--- config.mk ---
export PLATFORM = ihp-sg13g2
export DESIGN_NAME = ctrl_pipe_unit
export DESIGN_NICKNAME = d
export VERILOG_FILES = /design/src/rtl/ctrl_pkg.sv /design/src/rtl/ctrl_decode.sv /design/src/rtl/ctrl_pipe_unit.sv
export SDC_FILE = /design/constraint.sdc
export NUM_CORES = 1
export LEC_CHECK = 0
export BUFFER_PORTS_ARGS = -buffer_cell sg13g2_buf_2
export CORE_MARGIN = 20
export CORE_UTILIZATION = 46
export CTS_CLUSTER_SIZE = 7
export DETAILED_ROUTE_END_ITERATION = 8
export MAX_ROUTING_LAYER = Metal4
export PLACE_DENSITY = 0.73
export SLEW_MARGIN = 20
export SYNTH_ARGS = -nofsm -noshare
export SYNTH_HDL_FRONTEND = slang
export SYNTH_HIERARCHICAL = 1
export SYNTH_SLANG_ARGS = --single-unit
--- constraint.sdc ---
create_clock -name clk -period 1.3 [get_ports clk]
set_input_delay 0.13 -clock clk [delete_from_list [all_inputs] [get_ports clk]]
set_output_delay 0.13 -clock clk [all_outputs]
set_load 0.02 [all_outputs]
--- src/rtl/ctrl_pkg.sv ---
// Shared opcode/funct constants, ALU and load-width encodings, and the decoded control flags.
// Optional jump support is compiled in with CTRL_JUMP_EN.
package ctrl_pkg;

  localparam logic [5:0] OP_RTYPE = 6'b000000;
  localparam logic [5:0] OP_J     = 6'b000010;
  localparam logic [5:0] OP_JAL   = 6'b000011;
  localparam logic [5:0] OP_BEQ   = 6'b000100;
  localparam logic [5:0] OP_BNE   = 6'b000101;
  localparam logic [5:0] OP_ADDI  = 6'b001000;
  localparam logic [5:0] OP_SLTI  = 6'b001010;
  localparam logic [5:0] OP_ANDI  = 6'b001100;
  localparam logic [5:0] OP_ORI   = 6'b001101;
  localparam logic [5:0] OP_XORI  = 6'b001110;
  localparam logic [5:0] OP_LB    = 6'b100000;
  localparam logic [5:0] OP_LH    = 6'b100001;
  localparam logic [5:0] OP_LW    = 6'b100011;
  localparam logic [5:0] OP_LBU   = 6'b100100;
  localparam logic [5:0] OP_LHU   = 6'b100101;
  localparam logic [5:0] OP_LWU   = 6'b100111;
  localparam logic [5:0] OP_SB    = 6'b101000;
  localparam logic [5:0] OP_SH    = 6'b101001;
  localparam logic [5:0] OP_SW    = 6'b101011;

  localparam logic [5:0] FN_SLL  = 6'b000000;
  localparam logic [5:0] FN_SRL  = 6'b000010;
  localparam logic [5:0] FN_SRA  = 6'b000011;
  localparam logic [5:0] FN_SLLV = 6'b000100;
  localparam logic [5:0] FN_SRLV = 6'b000110;
  localparam logic [5:0] FN_SRAV = 6'b000111;
  localparam logic [5:0] FN_JR   = 6'b001000;
  localparam logic [5:0] FN_ADD  = 6'b100000;
  localparam logic [5:0] FN_SUB  = 6'b100010;
  localparam logic [5:0] FN_AND  = 6'b100100;
  localparam logic [5:0] FN_OR   = 6'b100101;
  localparam logic [5:0] FN_XOR  = 6'b100110;
  localparam logic [5:0] FN_NOR  = 6'b100111;
  localparam logic [5:0] FN_SLT  = 6'b101010;

  localparam logic [3:0] ALU_SLL = 4'd0;
  localparam logic [3:0] ALU_SRL = 4'd1;
  localparam logic [3:0] ALU_SRA = 4'd2;
  localparam logic [3:0] ALU_ADD = 4'd3;
  localparam logic [3:0] ALU_SUB = 4'd4;
  localparam logic [3:0] ALU_AND = 4'd5;
  localparam logic [3:0] ALU_OR  = 4'd6;
  localparam logic [3:0] ALU_XOR = 4'd7;
  localparam logic [3:0] ALU_NOR = 4'd8;
  localparam logic [3:0] ALU_SLT = 4'd9;

  localparam logic [1:0] RDW_WORD = 2'd0;
  localparam logic [1:0] RDW_HALF = 2'd1;
  localparam logic [1:0] RDW_BYTE = 2'd2;

  typedef struct packed {
    logic       reg_dst;
    logic       branch;
    logic       mem_to_reg;
    logic       alu_src;
    logic       reg_write;
    logic       load_signed;
    logic       illegal;
    logic [1:0] mem_rd_width;
`ifdef CTRL_JUMP_EN
    logic       jump;
    logic       link;
`endif
  } ctrl_flags_t;

endpackage

--- src/rtl/ctrl_decode.sv ---
// Combinational MIPS instruction decoder feeding the ID/EX register.
// J/JAL/JR are decoded only with CTRL_JUMP_EN; otherwise they fall into the illegal path.
module ctrl_decode
  import ctrl_pkg::*;
#(
  parameter int unsigned REG_AW  = 5,
  parameter int unsigned ALUOP_W = 4,
  parameter int unsigned LANES   = 4
) (
  input  logic [31:0]        instr,
  output ctrl_flags_t        flags_c,
  output logic [LANES-1:0]   mem_write_c,
  output logic [ALUOP_W-1:0] alu_op_c,
  output logic [REG_AW-1:0]  dest_reg_c
);

  logic [5:0] opcode;
  logic [5:0] funct;
  logic       legal;
  logic       unused_instr;

  assign opcode       = instr[31:26];
  assign funct        = instr[5:0];
  assign unused_instr = ^instr[10:6];

  always_comb begin
    flags_c     = '0;
    mem_write_c = '0;
    alu_op_c    = ALUOP_W'(ALU_ADD);
    legal       = 1'b1;
    case (opcode)
      OP_RTYPE: begin
        flags_c.reg_dst   = 1'b1;
        flags_c.reg_write = 1'b1;
        case (funct)
          FN_SLL, FN_SLLV: alu_op_c = ALUOP_W'(ALU_SLL);
          FN_SRL, FN_SRLV: alu_op_c = ALUOP_W'(ALU_SRL);
          FN_SRA, FN_SRAV: alu_op_c = ALUOP_W'(ALU_SRA);
          FN_ADD:          alu_op_c = ALUOP_W'(ALU_ADD);
          FN_SUB:          alu_op_c = ALUOP_W'(ALU_SUB);
          FN_AND:          alu_op_c = ALUOP_W'(ALU_AND);
          FN_OR:           alu_op_c = ALUOP_W'(ALU_OR);
          FN_XOR:          alu_op_c = ALUOP_W'(ALU_XOR);
          FN_NOR:          alu_op_c = ALUOP_W'(ALU_NOR);
          FN_SLT:          alu_op_c = ALUOP_W'(ALU_SLT);
`ifdef CTRL_JUMP_EN
          FN_JR: begin
            flags_c.reg_dst   = 1'b0;
            flags_c.reg_write = 1'b0;
            flags_c.jump      = 1'b1;
          end
`endif
          default: legal = 1'b0;
        endcase
      end
      // opcode[2] separates unsigned loads; opcode[1:0] gives the access size
      OP_LB, OP_LH, OP_LW, OP_LBU, OP_LHU, OP_LWU: begin
        flags_c.mem_to_reg  = 1'b1;
        flags_c.alu_src     = 1'b1;
        flags_c.reg_write   = 1'b1;
        flags_c.load_signed = ~opcode[2];
        case (opcode[1:0])
          2'b00:   flags_c.mem_rd_width = RDW_BYTE;
          2'b01:   flags_c.mem_rd_width = RDW_HALF;
          default: flags_c.mem_rd_width = RDW_WORD;
        endcase
      end
      OP_SB: begin flags_c.alu_src = 1'b1; mem_write_c = LANES'(4'b0001); end
      OP_SH: begin flags_c.alu_src = 1'b1; mem_write_c = LANES'(4'b0011); end
      OP_SW: begin flags_c.alu_src = 1'b1; mem_write_c = '1; end
      OP_ADDI, OP_SLTI, OP_ANDI, OP_ORI, OP_XORI: begin
        flags_c.alu_src   = 1'b1;
        flags_c.reg_write = 1'b1;
        case (opcode)
          OP_SLTI: alu_op_c = ALUOP_W'(ALU_SLT);
          OP_ANDI: alu_op_c = ALUOP_W'(ALU_AND);
          OP_ORI:  alu_op_c = ALUOP_W'(ALU_OR);
          OP_XORI: alu_op_c = ALUOP_W'(ALU_XOR);
          default: alu_op_c = ALUOP_W'(ALU_ADD);
        endcase
      end
      OP_BEQ, OP_BNE: begin
        flags_c.branch = 1'b1;
        alu_op_c       = ALUOP_W'(ALU_SUB);
      end
`ifdef CTRL_JUMP_EN
      OP_J: flags_c.jump = 1'b1;
      OP_JAL: begin
        flags_c.jump      = 1'b1;
        flags_c.link      = 1'b1;
        flags_c.reg_write = 1'b1;
      end
`endif
      default: legal = 1'b0;
    endcase

    if (!legal) begin
      flags_c         = '0;
      flags_c.illegal = 1'b1;
      mem_write_c     = '0;
      alu_op_c        = '1;
    end

    dest_reg_c = flags_c.reg_dst ? REG_AW'(instr[15:11]) : REG_AW'(instr[20:16]);
`ifdef CTRL_JUMP_EN
    if (flags_c.link) dest_reg_c = REG_AW'(5'd31);
`endif
  end

endmodule

--- src/rtl/ctrl_pipe_unit.sv ---
// ID-stage control: decode into ID/EX registers with load-use stall, branch flush and external hold.
// Exposes jump/link outputs only when CTRL_JUMP_EN is defined.
module ctrl_pipe_unit
  import ctrl_pkg::*;
#(
  parameter int unsigned REG_AW    = 5,
  parameter int unsigned ALUOP_W   = 4,
  parameter int unsigned LANES     = 4,
  parameter int unsigned FLUSH_CYC = 1
) (
  input  logic               clk,
  input  logic               rst_n,
  input  logic               instr_valid,
  input  logic [31:0]        instr,
  input  logic               branch_taken,
  input  logic               ext_stall,
  output logic               instr_ready,
  output logic               ex_valid,
  output logic               reg_dst,
  output logic               branch,
  output logic               mem_to_reg,
  output logic               alu_src,
  output logic               reg_write,
  output logic [LANES-1:0]   mem_write,
  output logic [1:0]         mem_rd_width,
  output logic               load_signed,
  output logic [ALUOP_W-1:0] alu_op,
  output logic [REG_AW-1:0]  dest_reg,
  output logic               illegal
`ifdef CTRL_JUMP_EN
  ,
  output logic               jump,
  output logic               link
`endif
);

  localparam int unsigned CNT_W = 2;
  localparam logic [1:0] ST_RUN      = 2'd0;
  localparam logic [1:0] ST_LU_STALL = 2'd1;
  localparam logic [1:0] ST_FLUSH    = 2'd2;

  logic [1:0]         state_q, state_d;
  logic [CNT_W-1:0]   cnt_q, cnt_d;
  logic               ready_c, load_en, load_bubble, run_path, hazard_c;

  ctrl_flags_t        dec_flags, flags_q;
  logic [LANES-1:0]   dec_mem_write, mem_write_q;
  logic [ALUOP_W-1:0] dec_alu_op, alu_op_q;
  logic [REG_AW-1:0]  dec_dest_reg, dest_reg_q;
  logic               ex_valid_q;

  ctrl_decode #(
    .REG_AW (REG_AW),
    .ALUOP_W(ALUOP_W),
    .LANES  (LANES)
  ) u_decode (
    .instr      (instr),
    .flags_c    (dec_flags),
    .mem_write_c(dec_mem_write),
    .alu_op_c   (dec_alu_op),
    .dest_reg_c (dec_dest_reg)
  );

  // Load in EX writing a register the ID instruction reads
  assign hazard_c = instr_valid & ex_valid_q & flags_q.mem_to_reg & (dest_reg_q != '0) &
                    ((dest_reg_q == REG_AW'(instr[25:21])) | (dest_reg_q == REG_AW'(instr[20:16])));

  always_ff @(posedge clk or negedge rst_n) begin
    if (!rst_n) begin
      state_q <= ST_RUN;
      cnt_q   <= '0;
    end else begin
      state_q <= state_d;
      cnt_q   <= cnt_d;
    end
  end

  always_comb begin
    state_d     = state_q;
    cnt_d       = cnt_q;
    ready_c     = 1'b0;
    load_en     = 1'b0;
    load_bubble = 1'b0;
    run_path    = 1'b0;
    if (branch_taken) begin
      load_en     = 1'b1;
      load_bubble = 1'b1;
      ready_c     = 1'b1;
      cnt_d       = CNT_W'(FLUSH_CYC - 1);
      state_d     = ST_FLUSH;
    end else if (!ext_stall) begin
      case (state_q)
        ST_LU_STALL: begin
          load_en     = 1'b1;
          load_bubble = ~instr_valid;
          ready_c     = 1'b1;
          state_d     = ST_RUN;
        end
        ST_FLUSH: begin
          if (cnt_q != '0) begin
            load_en     = 1'b1;
            load_bubble = 1'b1;
            ready_c     = 1'b1;
            cnt_d       = cnt_q - CNT_W'(1);
            if (cnt_q == CNT_W'(1)) state_d = ST_RUN;
          end else begin
            run_path = 1'b1;
          end
        end
        default: run_path = 1'b1;
      endcase
      if (run_path) begin
        load_en = 1'b1;
        if (hazard_c) begin
          load_bubble = 1'b1;
          state_d     = ST_LU_STALL;
        end else begin
          load_bubble = ~instr_valid;
          ready_c     = 1'b1;
          state_d     = ST_RUN;
        end
      end
    end
  end

  always_ff @(posedge clk or negedge rst_n) begin
    if (!rst_n) begin
      ex_valid_q  <= 1'b0;
      flags_q     <= '0;
      mem_write_q <= '0;
      alu_op_q    <= '0;
      dest_reg_q  <= '0;
    end else if (load_en) begin
      ex_valid_q  <= ~load_bubble;
      flags_q     <= load_bubble ? '0 : dec_flags;
      mem_write_q <= load_bubble ? '0 : dec_mem_write;
      alu_op_q    <= load_bubble ? '0 : dec_alu_op;
      dest_reg_q  <= load_bubble ? '0 : dec_dest_reg;
    end
  end

  assign instr_ready  = ready_c & rst_n;
  assign ex_valid     = ex_valid_q;
  assign reg_dst      = flags_q.reg_dst;
  assign branch       = flags_q.branch;
  assign mem_to_reg   = flags_q.mem_to_reg;
  assign alu_src      = flags_q.alu_src;
  assign reg_write    = flags_q.reg_write;
  assign mem_write    = mem_write_q;
  assign mem_rd_width = flags_q.mem_rd_width;
  assign load_signed  = flags_q.load_signed;
  assign alu_op       = alu_op_q;
  assign dest_reg     = dest_reg_q;
  assign illegal      = flags_q.illegal;
`ifdef CTRL_JUMP_EN
  assign jump         = flags_q.jump;
  assign link         = flags_q.link;
`endif

endmodule

; Word-level counts from Yosys, hierarchy flattened
; Cells that the tools add are included.
[classes]
add_sub_neg = 1
eq_ne = 37
n_mux = 51
n_bitwise = 9
reduce_logical = 20
[op_table]
columns = operator, count
row1 = 6-bit equality test (second input constant), 16
row2 = 4-bit one-hot mux with 9 select lines, 1
row3 = 6-bit by 3-bit equality test with 1-bit output (second input constant), 5
row4 = 6-bit by 4-bit equality test with 1-bit output (second input constant), 5
row5 = 4-bit one-hot mux with 3 select lines, 2
row6 = 1-bit two-way mux, 23
row7 = 2-bit two-way mux, 10
row8 = 9-bit two-way mux, 2
row9 = 4-bit two-way mux, 4
row10 = 4-bit one-hot mux with 4 select lines, 1
row11 = 16-bit OR reduction, 1
row12 = 14-bit OR reduction, 1
row13 = 13-bit OR reduction, 1
row14 = 6-bit by 2-bit equality test with 1-bit output (second input constant), 2
row15 = 6-bit zero test, 2
row16 = 12-bit OR reduction, 1
row17 = 5-bit equality test, 2
row18 = 5-bit two-way mux, 2
row19 = 4-bit != test (second input constant), 2
row20 = 1-bit one-hot mux with 2 select lines, 4
row21 = 2-bit one-hot mux with 2 select lines, 2
row22 = 2-bit OR reduction, 4
row23 = 2-bit by 1-bit equality test with 1-bit output (second input constant), 3
row24 = 2-bit nonzero test, 3
row25 = 13 further kinds, 19
[word_totals]
register_bits = 27
inputBits = 37
output_inout_bits = 24
word_cells = 132

; Longest topological paths before layout
; Gate-level depths: netlist (run 1).
[depth]
word_depth = 9
depth_mapped = 7
ltp_nobuf = 6

; Modules after synthesis
; The synthesis (run 1) kept the hierarchy.
[modules_own_cells]
columns = mod, n_inst, cells_per_inst, area_per_inst_um2, seq_area_each_um2
row1 = ctrl_pipe_unit, 1, 121, 2355.1, 1322.7
row2 = ctrl_decode, 1, 83, 867.2, 0.0

; Least setup slack after synthesis (run 1)
; OpenSTA, ideal clock, no wires.
[synth_timing]
path_kind = flip-flop to flip-flop
start = register dest_reg_q[0] (netlist: dest_reg[0])
end = register flags_q, in the netlist reg_dst
setup_ps = 118
t_arrival_ps = 971
t_required_ps = 1182
setup_slack_ps = 210
stages_incl_launch_ff = 8
n_path_buf = 2
synth_period_minus_slack_ps = 1090
cell_sequence = dfrbpq_1 > nor4_2 > a221oi_1 > nor4_1 > a21o_1 > buf_4 > buf_8 > a21o_1
[synth_via]
elab_chain_len = 8
word_cells_on_any_way = 11
classes_between = 2 x eq/ne / 5 x mux / 3 x bitwise / 1 x reduce/logical
[synth_lines]
columns = element, line_no
row1 = "start, declared", ctrl_pipe_unit.sv:49  ; logic [REG_AW-1:0] dec_dest_reg, dest_reg_q;
row2 = "start signal, assigned", ctrl_pipe_unit.sv:138  ; dest_reg_q <= load_bubble ? '0 : dec_dest_reg;
row3 = 5-bit equality test or 5-bit nonzero test (tied branches), "ctrl_pipe_unit.sv:66, ctrl_pipe_unit.sv:65"
row4 = 1-bit bitwise OR or 1-bit AND (tied branches), "ctrl_pipe_unit.sv:66, ctrl_pipe_unit.sv:65"
row5 = 1-bit AND *, ctrl_pipe_unit.sv:65  ; assign hazard_c = instr_valid & ex_valid_q & flags_q.mem_to_reg & (dest_reg_q != '0) &
row6 = 1-bit two-way mux *, ctrl_pipe_unit.sv:114  ; if (hazard_c) begin
row7 = 1-bit two-way mux *, ctrl_pipe_unit.sv:112  ; if (run_path) begin
row8 = 1-bit two-way mux *, ctrl_pipe_unit.sv:91  ; end else if (!ext_stall) begin
row9 = 1-bit two-way mux *, ctrl_pipe_unit.sv:85  ; if (branch_taken) begin
row10 = 9-bit two-way mux *, ctrl_pipe_unit.sv:135  ; flags_q <= load_bubble ? '0 : dec_flags;
row11 = "end signal, assigned", ctrl_pipe_unit.sv:135
row12 = "end, declared", ctrl_pipe_unit.sv:46  ; ctrl_flags_t dec_flags, flags_q;
; Mark *: on every way between the ends. The rest lies on a longest branch, timed or not.
; A chain may end at the register's enable or synchronous reset.

; Worst setup path after layout (run 1)
[layout_timing]
start = register dest_reg_q[4] (netlist: dest_reg[4])
end = output instr_ready
[layout_via]
elab_chain_len = 8
word_cells_on_any_way = 11
classes_between = 2 x eq/ne / 4 x mux / 4 x bitwise / 1 x reduce/logical
[layout_lines]
columns = element, line_no
row1 = 5-bit equality test or 5-bit nonzero test (tied branches), "ctrl_pipe_unit.sv:66, ctrl_pipe_unit.sv:65"
row2 = 1-bit bitwise OR or 1-bit AND (tied branches), "ctrl_pipe_unit.sv:66, ctrl_pipe_unit.sv:65"
row3 = 1-bit AND *, ctrl_pipe_unit.sv:65
row4 = 1-bit two-way mux *, ctrl_pipe_unit.sv:114
row5 = 1-bit two-way mux *, ctrl_pipe_unit.sv:112
row6 = 1-bit two-way mux *, ctrl_pipe_unit.sv:91
row7 = 1-bit two-way mux *, ctrl_pipe_unit.sv:85
row8 = 1-bit AND *, ctrl_pipe_unit.sv:142  ; assign instr_ready = ready_c & rst_n;
row9 = "end, declared", ctrl_pipe_unit.sv:17  ; output logic instr_ready,
; Marked as above.

==> impl_summary.log, run 1 <==
[metrics] outcome: finished clean
[metrics] share of cells above drive strength 1: 29.5%
[metrics] required arrival time at the worst endpoint: 1.17 ns
[metrics] effective utilization at floorplan: 48.6%
[metrics] worst hold path class: primary input to flip-flop
[metrics] CTS buffer count: 5
[metrics] GRT Overall Usage: 8.17%
[metrics] unrepaired setup endpoints after global routing: no
[metrics] CTS max path bufs: 2
[metrics] die outline width: 124 um
[metrics] via count of the first global-routing pass: 1667
[metrics] antenna violation net count after detailed routing: 0
[metrics] Worst Hold Depth: 2
[metrics] post-layout net count: 313
[metrics] post-DR vias/cell: 5.74
[metrics] crit path kind: flip-flop to output port
[metrics] Worst-Skew Late Latency: 0.20 ns
[metrics] transition time at the pin with the least slew margin: 0.317 ns
[metrics] Placeable Area: 6630 um2
[metrics] worst reg2reg path depth: 7
[metrics] peak supply drop: 1.71 mV
[metrics] total non-filler cell area in the finished layout: 3830 um2
[metrics] total congestion overflow after global routing: 0
[metrics] clk slew on worst S/H paths: 0.05 ns
[metrics] Unique masters post-synth: 32
[metrics] proportion of power drawn by the clock network: 18.2%
[metrics] CTS Root Cell: sg13g2_buf_4
[metrics] number of max-fanout violations in the final report: 0
[metrics] WP data arrival: 1.06 ns
[metrics] clock tree skew after final layout: 0.00314 ns
[metrics] total of endpoints with negative setup slack in the final report: 0
[metrics] number of DRC markers in iteration 0: 69
[metrics] first-pass iteration count of the detailed router: 4
[metrics] synthesized netlist cell count: 204
[metrics] register-to-register setup slack: 0.13 ns
[metrics] fmax: 841 MHz
[metrics] startpoint of the worst register-to-register path: dest_reg[4]$_DFFE_PN0P_
[metrics] Final Max Slew Viols: 0
[metrics] I/O pin count: 61
[metrics] CTS H-tree lvls: 2
[metrics] Cell Area, Placed: 3720 um2
[metrics] number of antenna violations at the first check in global routing: 0
[metrics] critical path's slowest cell: sg13g2_dfrbpq_2
[metrics] flip-flop and latch count after synthesis: 27
[metrics] sum of net half-perimeters after detailed placement: 5.36 mm
[metrics] endpoint of the worst-slack reg-to-reg timing path: dest_reg[2]$_DFFE_PN0P_
[metrics] total net switching power: 0.337 mW
[metrics] highest routed layer: Metal4
[metrics] total wire length: 6.57 mm
[metrics] fin crit share: 91.5%
[metrics] cell area after synthesis: 3220 um2
[metrics] hold_sp: branch_taken
[metrics] fraction of the yosys area taken by sequential cells: 41.0%
[metrics] worst-path fanout max: 5
[metrics] top cell type by total area after synthesis: sg13g2_dfrbpq_1
[metrics] DIE AREA: 15300 um2
[metrics] critical path's largest stage delay: 0.22 ns
[metrics] shortest clock period the worst path allows after layout: 1.19 ns
[metrics] max-slew headroom at the worst pin: 87.3%
[metrics] maximum number of pins on one net before global-route repair: 9
[metrics] flip-flop count of the largest register after layout: 5
[metrics] max-capacitance violation count: 0
[metrics] total number of vias: 1578
[metrics] number of buffers and inverters on the critical path: 1
[metrics] total number of clock tree sinks: 27
[metrics] average wire per standard cell: 23.9 um
[metrics] yosys synthesis warning count: 4
[metrics] family with the most delay on the worst path: simple AND/OR/NAND/NOR gates
[metrics] Final Hold Fails: 0
[metrics] switching share of power: 19.1%
[metrics] Setup Total Neg Slack: 0 ns
[metrics] PD cells: 462 nW/um2
[metrics] ordered list of cells on the worst path: xor2_1, nor3_1, a22oi_1, nor2_1, nor3_1, buf_2
[metrics] internal power summed over all cells: 1.43 mW
[metrics] first-pass GRT wire length: 10.2 mm
[metrics] share of the synthesized area in the top cell type: 41.0%
[metrics] Metal3 wirelength from detailed routing: 2.97 mm
[metrics] total of buffers placed on input and output ports: 55
[metrics] Logic pwr share: 14.8%
[metrics] fillers: 392
[metrics] top flip-flop cell by instance count after synthesis: sg13g2_dfrbpq_1
[metrics] nature of the critical path endpoint: output port
[metrics] synthesized netlist net count: 241
[metrics] cell types with the largest area share after synthesis: sg13g2_dfrbpq_1, sg13g2_a21o_1, sg13g2_and2_1, sg13g2_mux2_1, sg13g2_xor2_1
[metrics] Hold Crit Endpoint: cnt_q[0]$_DFFE_PN0P_
[metrics] leakage: 191 nW
[metrics] routed length on Metal4: 61 um
[metrics] number of rows in the core area: 21
[metrics] die height: 124 um
[metrics] hold buffer count at CTS: 0
[metrics] routed length on Metal2: 3.54 mm
[metrics] average size of a mapped cell: 15.8 um2
[metrics] tap cell count: 0
[metrics] clock tree from TritonCTS: done
[metrics] Most common cell on crit path: sg13g2_nor3_1
[metrics] final antenna diode count: 0
[metrics] Final GP Congestion: 0.699
[metrics] kind of start point of the critical path: flip-flop
[metrics] Remaining DRCs: 0
[metrics] sequential share of power: 67.0%
[metrics] Area growth syn-to-layout: 18.8%
cells in the mapped netlist (3+ instances only):
cell type	instances
sg13g2_a221oi_1	4
sg13g2_o21ai_1	12
sg13g2_buf_8	3
sg13g2_mux2_1	8
sg13g2_inv_1	13
sg13g2_nor4_1	3
sg13g2_a21o_1	27
sg13g2_nand2_1	5
sg13g2_nor2_1	13
sg13g2_nand2b_1	7
sg13g2_xor2_1	10
sg13g2_buf_1	4
sg13g2_a21oi_1	6
sg13g2_and2_1	27
sg13g2_nor3_1	11
sg13g2_dfrbpq_1	27
cell type report:
class	instances	area [um2]	share of cell area, %
Clock buffer	5	72.6	1.90
Multi-Input combinational cell	155	1700	44.4
Timing Repair Buffer	74	646	16.9
Clock inverter	1	5.44	0.142
Sequential cell	27	1330	34.8
Inverter	13	70.8	1.85
how the worst max path moves through the flow:
stage / startpoint / end / slack, ns / cells past startpoint
after floorplan: dest_reg[0]$_DFFE_PN0P_ / reg_dst$_DFFE_PN0P_ / 0.21 / 7
after global placement: instr[29] / dest_reg[2]$_DFFE_PN0P_ / 0.05 / 7
after detailed placement: instr[29] / dest_reg[2]$_DFFE_PN0P_ / 0.02 / 7
after CTS: dest_reg[1]$_DFFE_PN0P_ / instr_ready / 0.05 / 6
after global routing: dest_reg[4]$_DFFE_PN0P_ / instr_ready / 0.007 / 6
final: dest_reg[4]$_DFFE_PN0P_ / instr_ready / 0.11 / 6
cells in the final DEF (no fill, tap or decap), types with 2 or more instances in the layout:
cell type / count
sg13g2_buf_2: 60
sg13g2_a21o_1: 27
sg13g2_and2_1: 27
sg13g2_dfrbpq_1: 22
sg13g2_inv_1: 14
sg13g2_buf_1: 14
sg13g2_nor2_1: 13
sg13g2_o21ai_1: 12
sg13g2_nor3_1: 11
sg13g2_xor2_1: 10
sg13g2_mux2_1: 8
sg13g2_nand2b_1: 7
sg13g2_a21oi_1: 6
sg13g2_buf_4: 5
sg13g2_dfrbpq_2: 5
sg13g2_nand2_1: 5
sg13g2_a221oi_1: 4
sg13g2_nor4_1: 3
sg13g2_a22oi_1: 2
sg13g2_nor4_2: 2
sg13g2_nand3_1: 2
sg13g2_nor2_2: 2
sg13g2_and2_2: 2
sg13g2_or2_1: 2
sg13g2_nand3b_1: 2
routing by layer:
layer | global-route usage [%] | vias to the layer above
Metal4 | 0 | 0
Metal2 | 15.0 | 690
Metal3 | 9.21 | 17
Metal5 | - | -
Metal1 | - | 871
power groups by stage:
stage | logic, mW | clock network (mW) | registers (mW)
5_1_grt | 0.286 | 0.355 | 1.19
6_report | 0.262 | 0.321 | 1.18
4_1_cts | 0.262 | 0.326 | 1.18
3_3_place_gp | 0.256 | 0 | 1.20
2_1_floorplan | 0.137 | 0 | 1.21
3_5_place_dp | 0.261 | 0 | 1.20
metrics by stage:
step,power (mW),util [%],instances,hold WS [ns],worst slack [ns]
floorplan,1.35,-,204,0.183,0.210
global placement,1.45,56.0,266,0.283,0.0487
detailed placement,1.46,56.1,267,0.287,0.0210
CTS,1.77,57.3,273,0.0728,0.0457
global route,1.83,57.7,275,0.0715,0.00705
finish,1.77,57.7,275,0.0795,0.111
kinds of logic (layout without fill, tap and decap cells):
logic type	count (synthesis)	in the layout	share of synthesized area, %
compound gates	52	52	18.6
xor+xnor	10	10	4.50
buf+inv	22	93	6.19
flops	27	27	41.0
mux	8	8	4.50
simple gates	85	85	25.1
timing repair:
action | 4_1_cts | 5_1_grt
resized for setup | 0 | 7
setup buffers | 0 | 2
endpoints found under the setup margin | 0 | 17
Power figures use the tool's default switching activity.
==> inputs of run 2 (changes only) <==
CTS_BUF_LIST = sg13g2_buf_16   (was default)
==> run 2 against run 1 <==
  * Utilization grew 2.0 points
  * Worst hold slack gained 0.066 ns
  * Critical endpoint is now dest_reg[2]$_DFFE_PN0P_
  * Largest cell class unchanged
  * Via count decreased by 1.1%
  * Total power increased by 27%
  * First-iteration DRC count up 25%
  * Sequential power hardly changed
  * Cell count is 0.73% lower
  * Clock-buffer cell count stayed put
==> impl_summary.log, run 2 (synthesized netlist as in run 1, its figures left out) <==
[metrics] outcome: finished clean
[metrics] count of cells resized by post-cts repair: 0 (unchanged)
[metrics] register-to-register setup slack: 0.12 ns (about the same)
[metrics] total of buffers placed on input and output ports: 55 (unchanged)
[metrics] total congestion overflow after global routing: 0 (unchanged)
[metrics] max-capacitance violation count: 0 (unchanged)
[metrics] total wire length: 6.54 mm (-0.43%)
[metrics] I/O pin count: 61 (unchanged)
[metrics] average wire per standard cell: 24.0 um (+0.30%)
[metrics] max-slew headroom at the worst pin: 87.4% (about the same)
[metrics] post-DR vias/cell: 5.72 (-0.35%)
[metrics] number of rows in the core area: 21 (unchanged)
[metrics] peak supply drop: 5.20 mV (+200%)
[metrics] tap cell count: 0 (unchanged)
[metrics] Post-CTS Setup Repair Bufs: 0 (unchanged)
[metrics] Metal3 wirelength from detailed routing: 2.96 mm (-0.47%)
[metrics] most common cell after layout, fill and taps aside: sg13g2_buf_2
[metrics] Setup Total Neg Slack: 0 ns (unchanged)
[metrics] total number of vias: 1561 (-1.1%)
[metrics] first-pass iteration count of the detailed router: 4 (unchanged)
[metrics] first-pass GRT wire length: 10.2 mm (about the same)
[metrics] worst reg2reg path depth: 6 (-1)
[metrics] Placeable Area: 6630 um2 (unchanged)
[metrics] routed length on Metal4: 47 um (-23%)
[metrics] share of cells above drive strength 1: 27.8% (-1.6 points)
[metrics] CTS max path bufs: 2 (unchanged)
[metrics] die height: 124 um (unchanged)
[metrics] antenna violation net count after detailed routing: 0 (unchanged)
[metrics] shortest clock period the worst path allows after layout: 1.18 ns (-0.00412 ns)
[metrics] die outline width: 124 um (unchanged)
[metrics] final antenna diode count: 0 (unchanged)
[metrics] maximum number of pins on one net before global-route repair: 9 (unchanged)
[metrics] total of endpoints with negative setup slack in the final report: 0 (unchanged)
[metrics] Worst-Skew Late Latency: 0.14 ns (-0.06 ns)
[metrics] effective utilization at floorplan: 48.6% (unchanged)
[metrics] setup slack after layout: 0.115 ns (+0.00411 ns)
[metrics] required arrival time at the worst endpoint: 1.32 ns (+0.15 ns)
[metrics] crit path kind: flip-flop to flip-flop
[metrics] transition time at the pin with the least slew margin: 0.316 ns (-0.000980 ns)
[metrics] CTS Root Cell: sg13g2_buf_16
[metrics] worst hold path class: primary input to flip-flop
[metrics] via count of the first global-routing pass: 1667 (unchanged)
[metrics] post-layout net count: 311 (-0.64%)
[metrics] PD cells: 568 nW/um2 (+23%)
[metrics] startpoint of the worst register-to-register path: dest_reg[0]$_DFFE_PN0P_
[metrics] hold buffer count at CTS: 0 (unchanged)
[metrics] most used cells in the layout excluding fill and tap cells: sg13g2_buf_2, sg13g2_a21o_1, sg13g2_and2_1, sg13g2_dfrbpq_1, sg13g2_inv_1
[metrics] capture point of the worst path: dest_reg[2]$_DFFE_PN0P_
[metrics] Area growth syn-to-layout: 22.8%
[metrics] routed length on Metal2: 3.54 mm (about the same)
[metrics] fmax: 844 MHz (+0.35%)
[metrics] clk slew on worst S/H paths: 0.02 ns (-0.03 ns)
[metrics] worst-path fanout max: 6 (+1)
[metrics] number of max-fanout violations in the final report: 0 (unchanged)
[metrics] DIE AREA: 15300 um2 (unchanged)
[metrics] Critical Path Start: dest_reg[0]$_DFFE_PN0P_
[metrics] leakage: 188 nW (-1.5%)
[metrics] nature of the critical path endpoint: flip-flop
[metrics] Remaining DRCs: 0 (unchanged)
[metrics] Final GP Congestion: 0.699 (unchanged)
[metrics] number of DRC markers in iteration 0: 86 (+25%)
[metrics] clock tree from TritonCTS: done
[metrics] kind of start point of the critical path: flip-flop
[metrics] fin crit share: 91.1% (-0.32 points)
[metrics] flip-flop count of the largest register after layout: 5 (unchanged)
[metrics] CTS buffer count: 5 (unchanged)
[metrics] unrepaired setup endpoints after global routing: no
[metrics] CTS H-tree lvls: 2 (unchanged)
[metrics] total number of clock tree sinks: 27 (unchanged)
[metrics] number of antenna violations at the first check in global routing: 0 (unchanged)
[metrics] post-placement worst setup slack: 0.0210 ns (unchanged)
[metrics] final hold slack: 0.145 ns (+0.0656 ns)
[metrics] clock tree skew after final layout: 0.00120 ns (-0.00194 ns)
[metrics] endpoint of the worst-slack reg-to-reg timing path: dest_reg[2]$_DFFE_PN0P_
[metrics] Final Hold Fails: 0 (unchanged)
[metrics] WP data arrival: 1.20 ns (+0.14 ns)
[metrics] sum of net half-perimeters after detailed placement: 5.36 mm (unchanged)
[metrics] Final Max Slew Viols: 0 (unchanged)
[metrics] GRT Overall Usage: 8.20% (+0.027 points)
-- run 2: worst min path at each step --
stage	startpoint	cells after the start	to
after floorplan	branch_taken	1	cnt_q[0]$_DFFE_PN0P_
after global placement	branch_taken	2	cnt_q[0]$_DFFE_PN0P_
after detailed placement	branch_taken	2	cnt_q[0]$_DFFE_PN0P_
after CTS	branch_taken	2	cnt_q[0]$_DFFE_PN0P_
after global routing	branch_taken	2	cnt_q[0]$_DFFE_PN0P_
final	branch_taken	2	cnt_q[0]$_DFFE_PN0P_
-- run 2: metal layers --
layer | part of all wire, % | global-route usage (%)
Metal5 | 0 | -
Metal4 | 0.72 | 0
Metal3 | 45 | 9.14
Metal2 | 54 | 15.1
-- run 2: critical path: stages (launching register included) --
cell	delay, ns
sg13g2_dfrbpq_1	0.23
sg13g2_nor4_2	0.17
sg13g2_a221oi_1	0.12
sg13g2_nor4_1	0.13
sg13g2_a21o_1	0.14
sg13g2_buf_1	0.15
sg13g2_a21o_1	0.13
-- run 2: final cells by class --
class / count / area, um2
multi-input combinational: 155 / 1700
inverter: 13 / 70.8
sequential: 27 / 1320
fill: 378 / 2670
clock inverter: 1 / 5.44
clock buffer: 5 / 227
timing repair buffer: 72 / 631
-- run 2: report_power, final --
part | switching (mW) | total, mW | internal, mW
registers | 0.0202 | 1.19 | 1.17
clock network | 0.236 | 0.798 | 0.562
logic | 0.140 | 0.260 | 0.120
total | 0.396 | 2.25 | 1.85
-- run 2: stage by stage --
step                      power (mW)  utilization (%)  cell area, um2  instances
after global placement          1.45             56.0            3710        266
after CTS                       2.26             59.6            3950        273
after global routing            2.31             59.7            3960        273
after floorplan                 1.35                -            3220        204
final                           2.25             59.7            3960        273
after detailed placement        1.46             56.1            3720        267
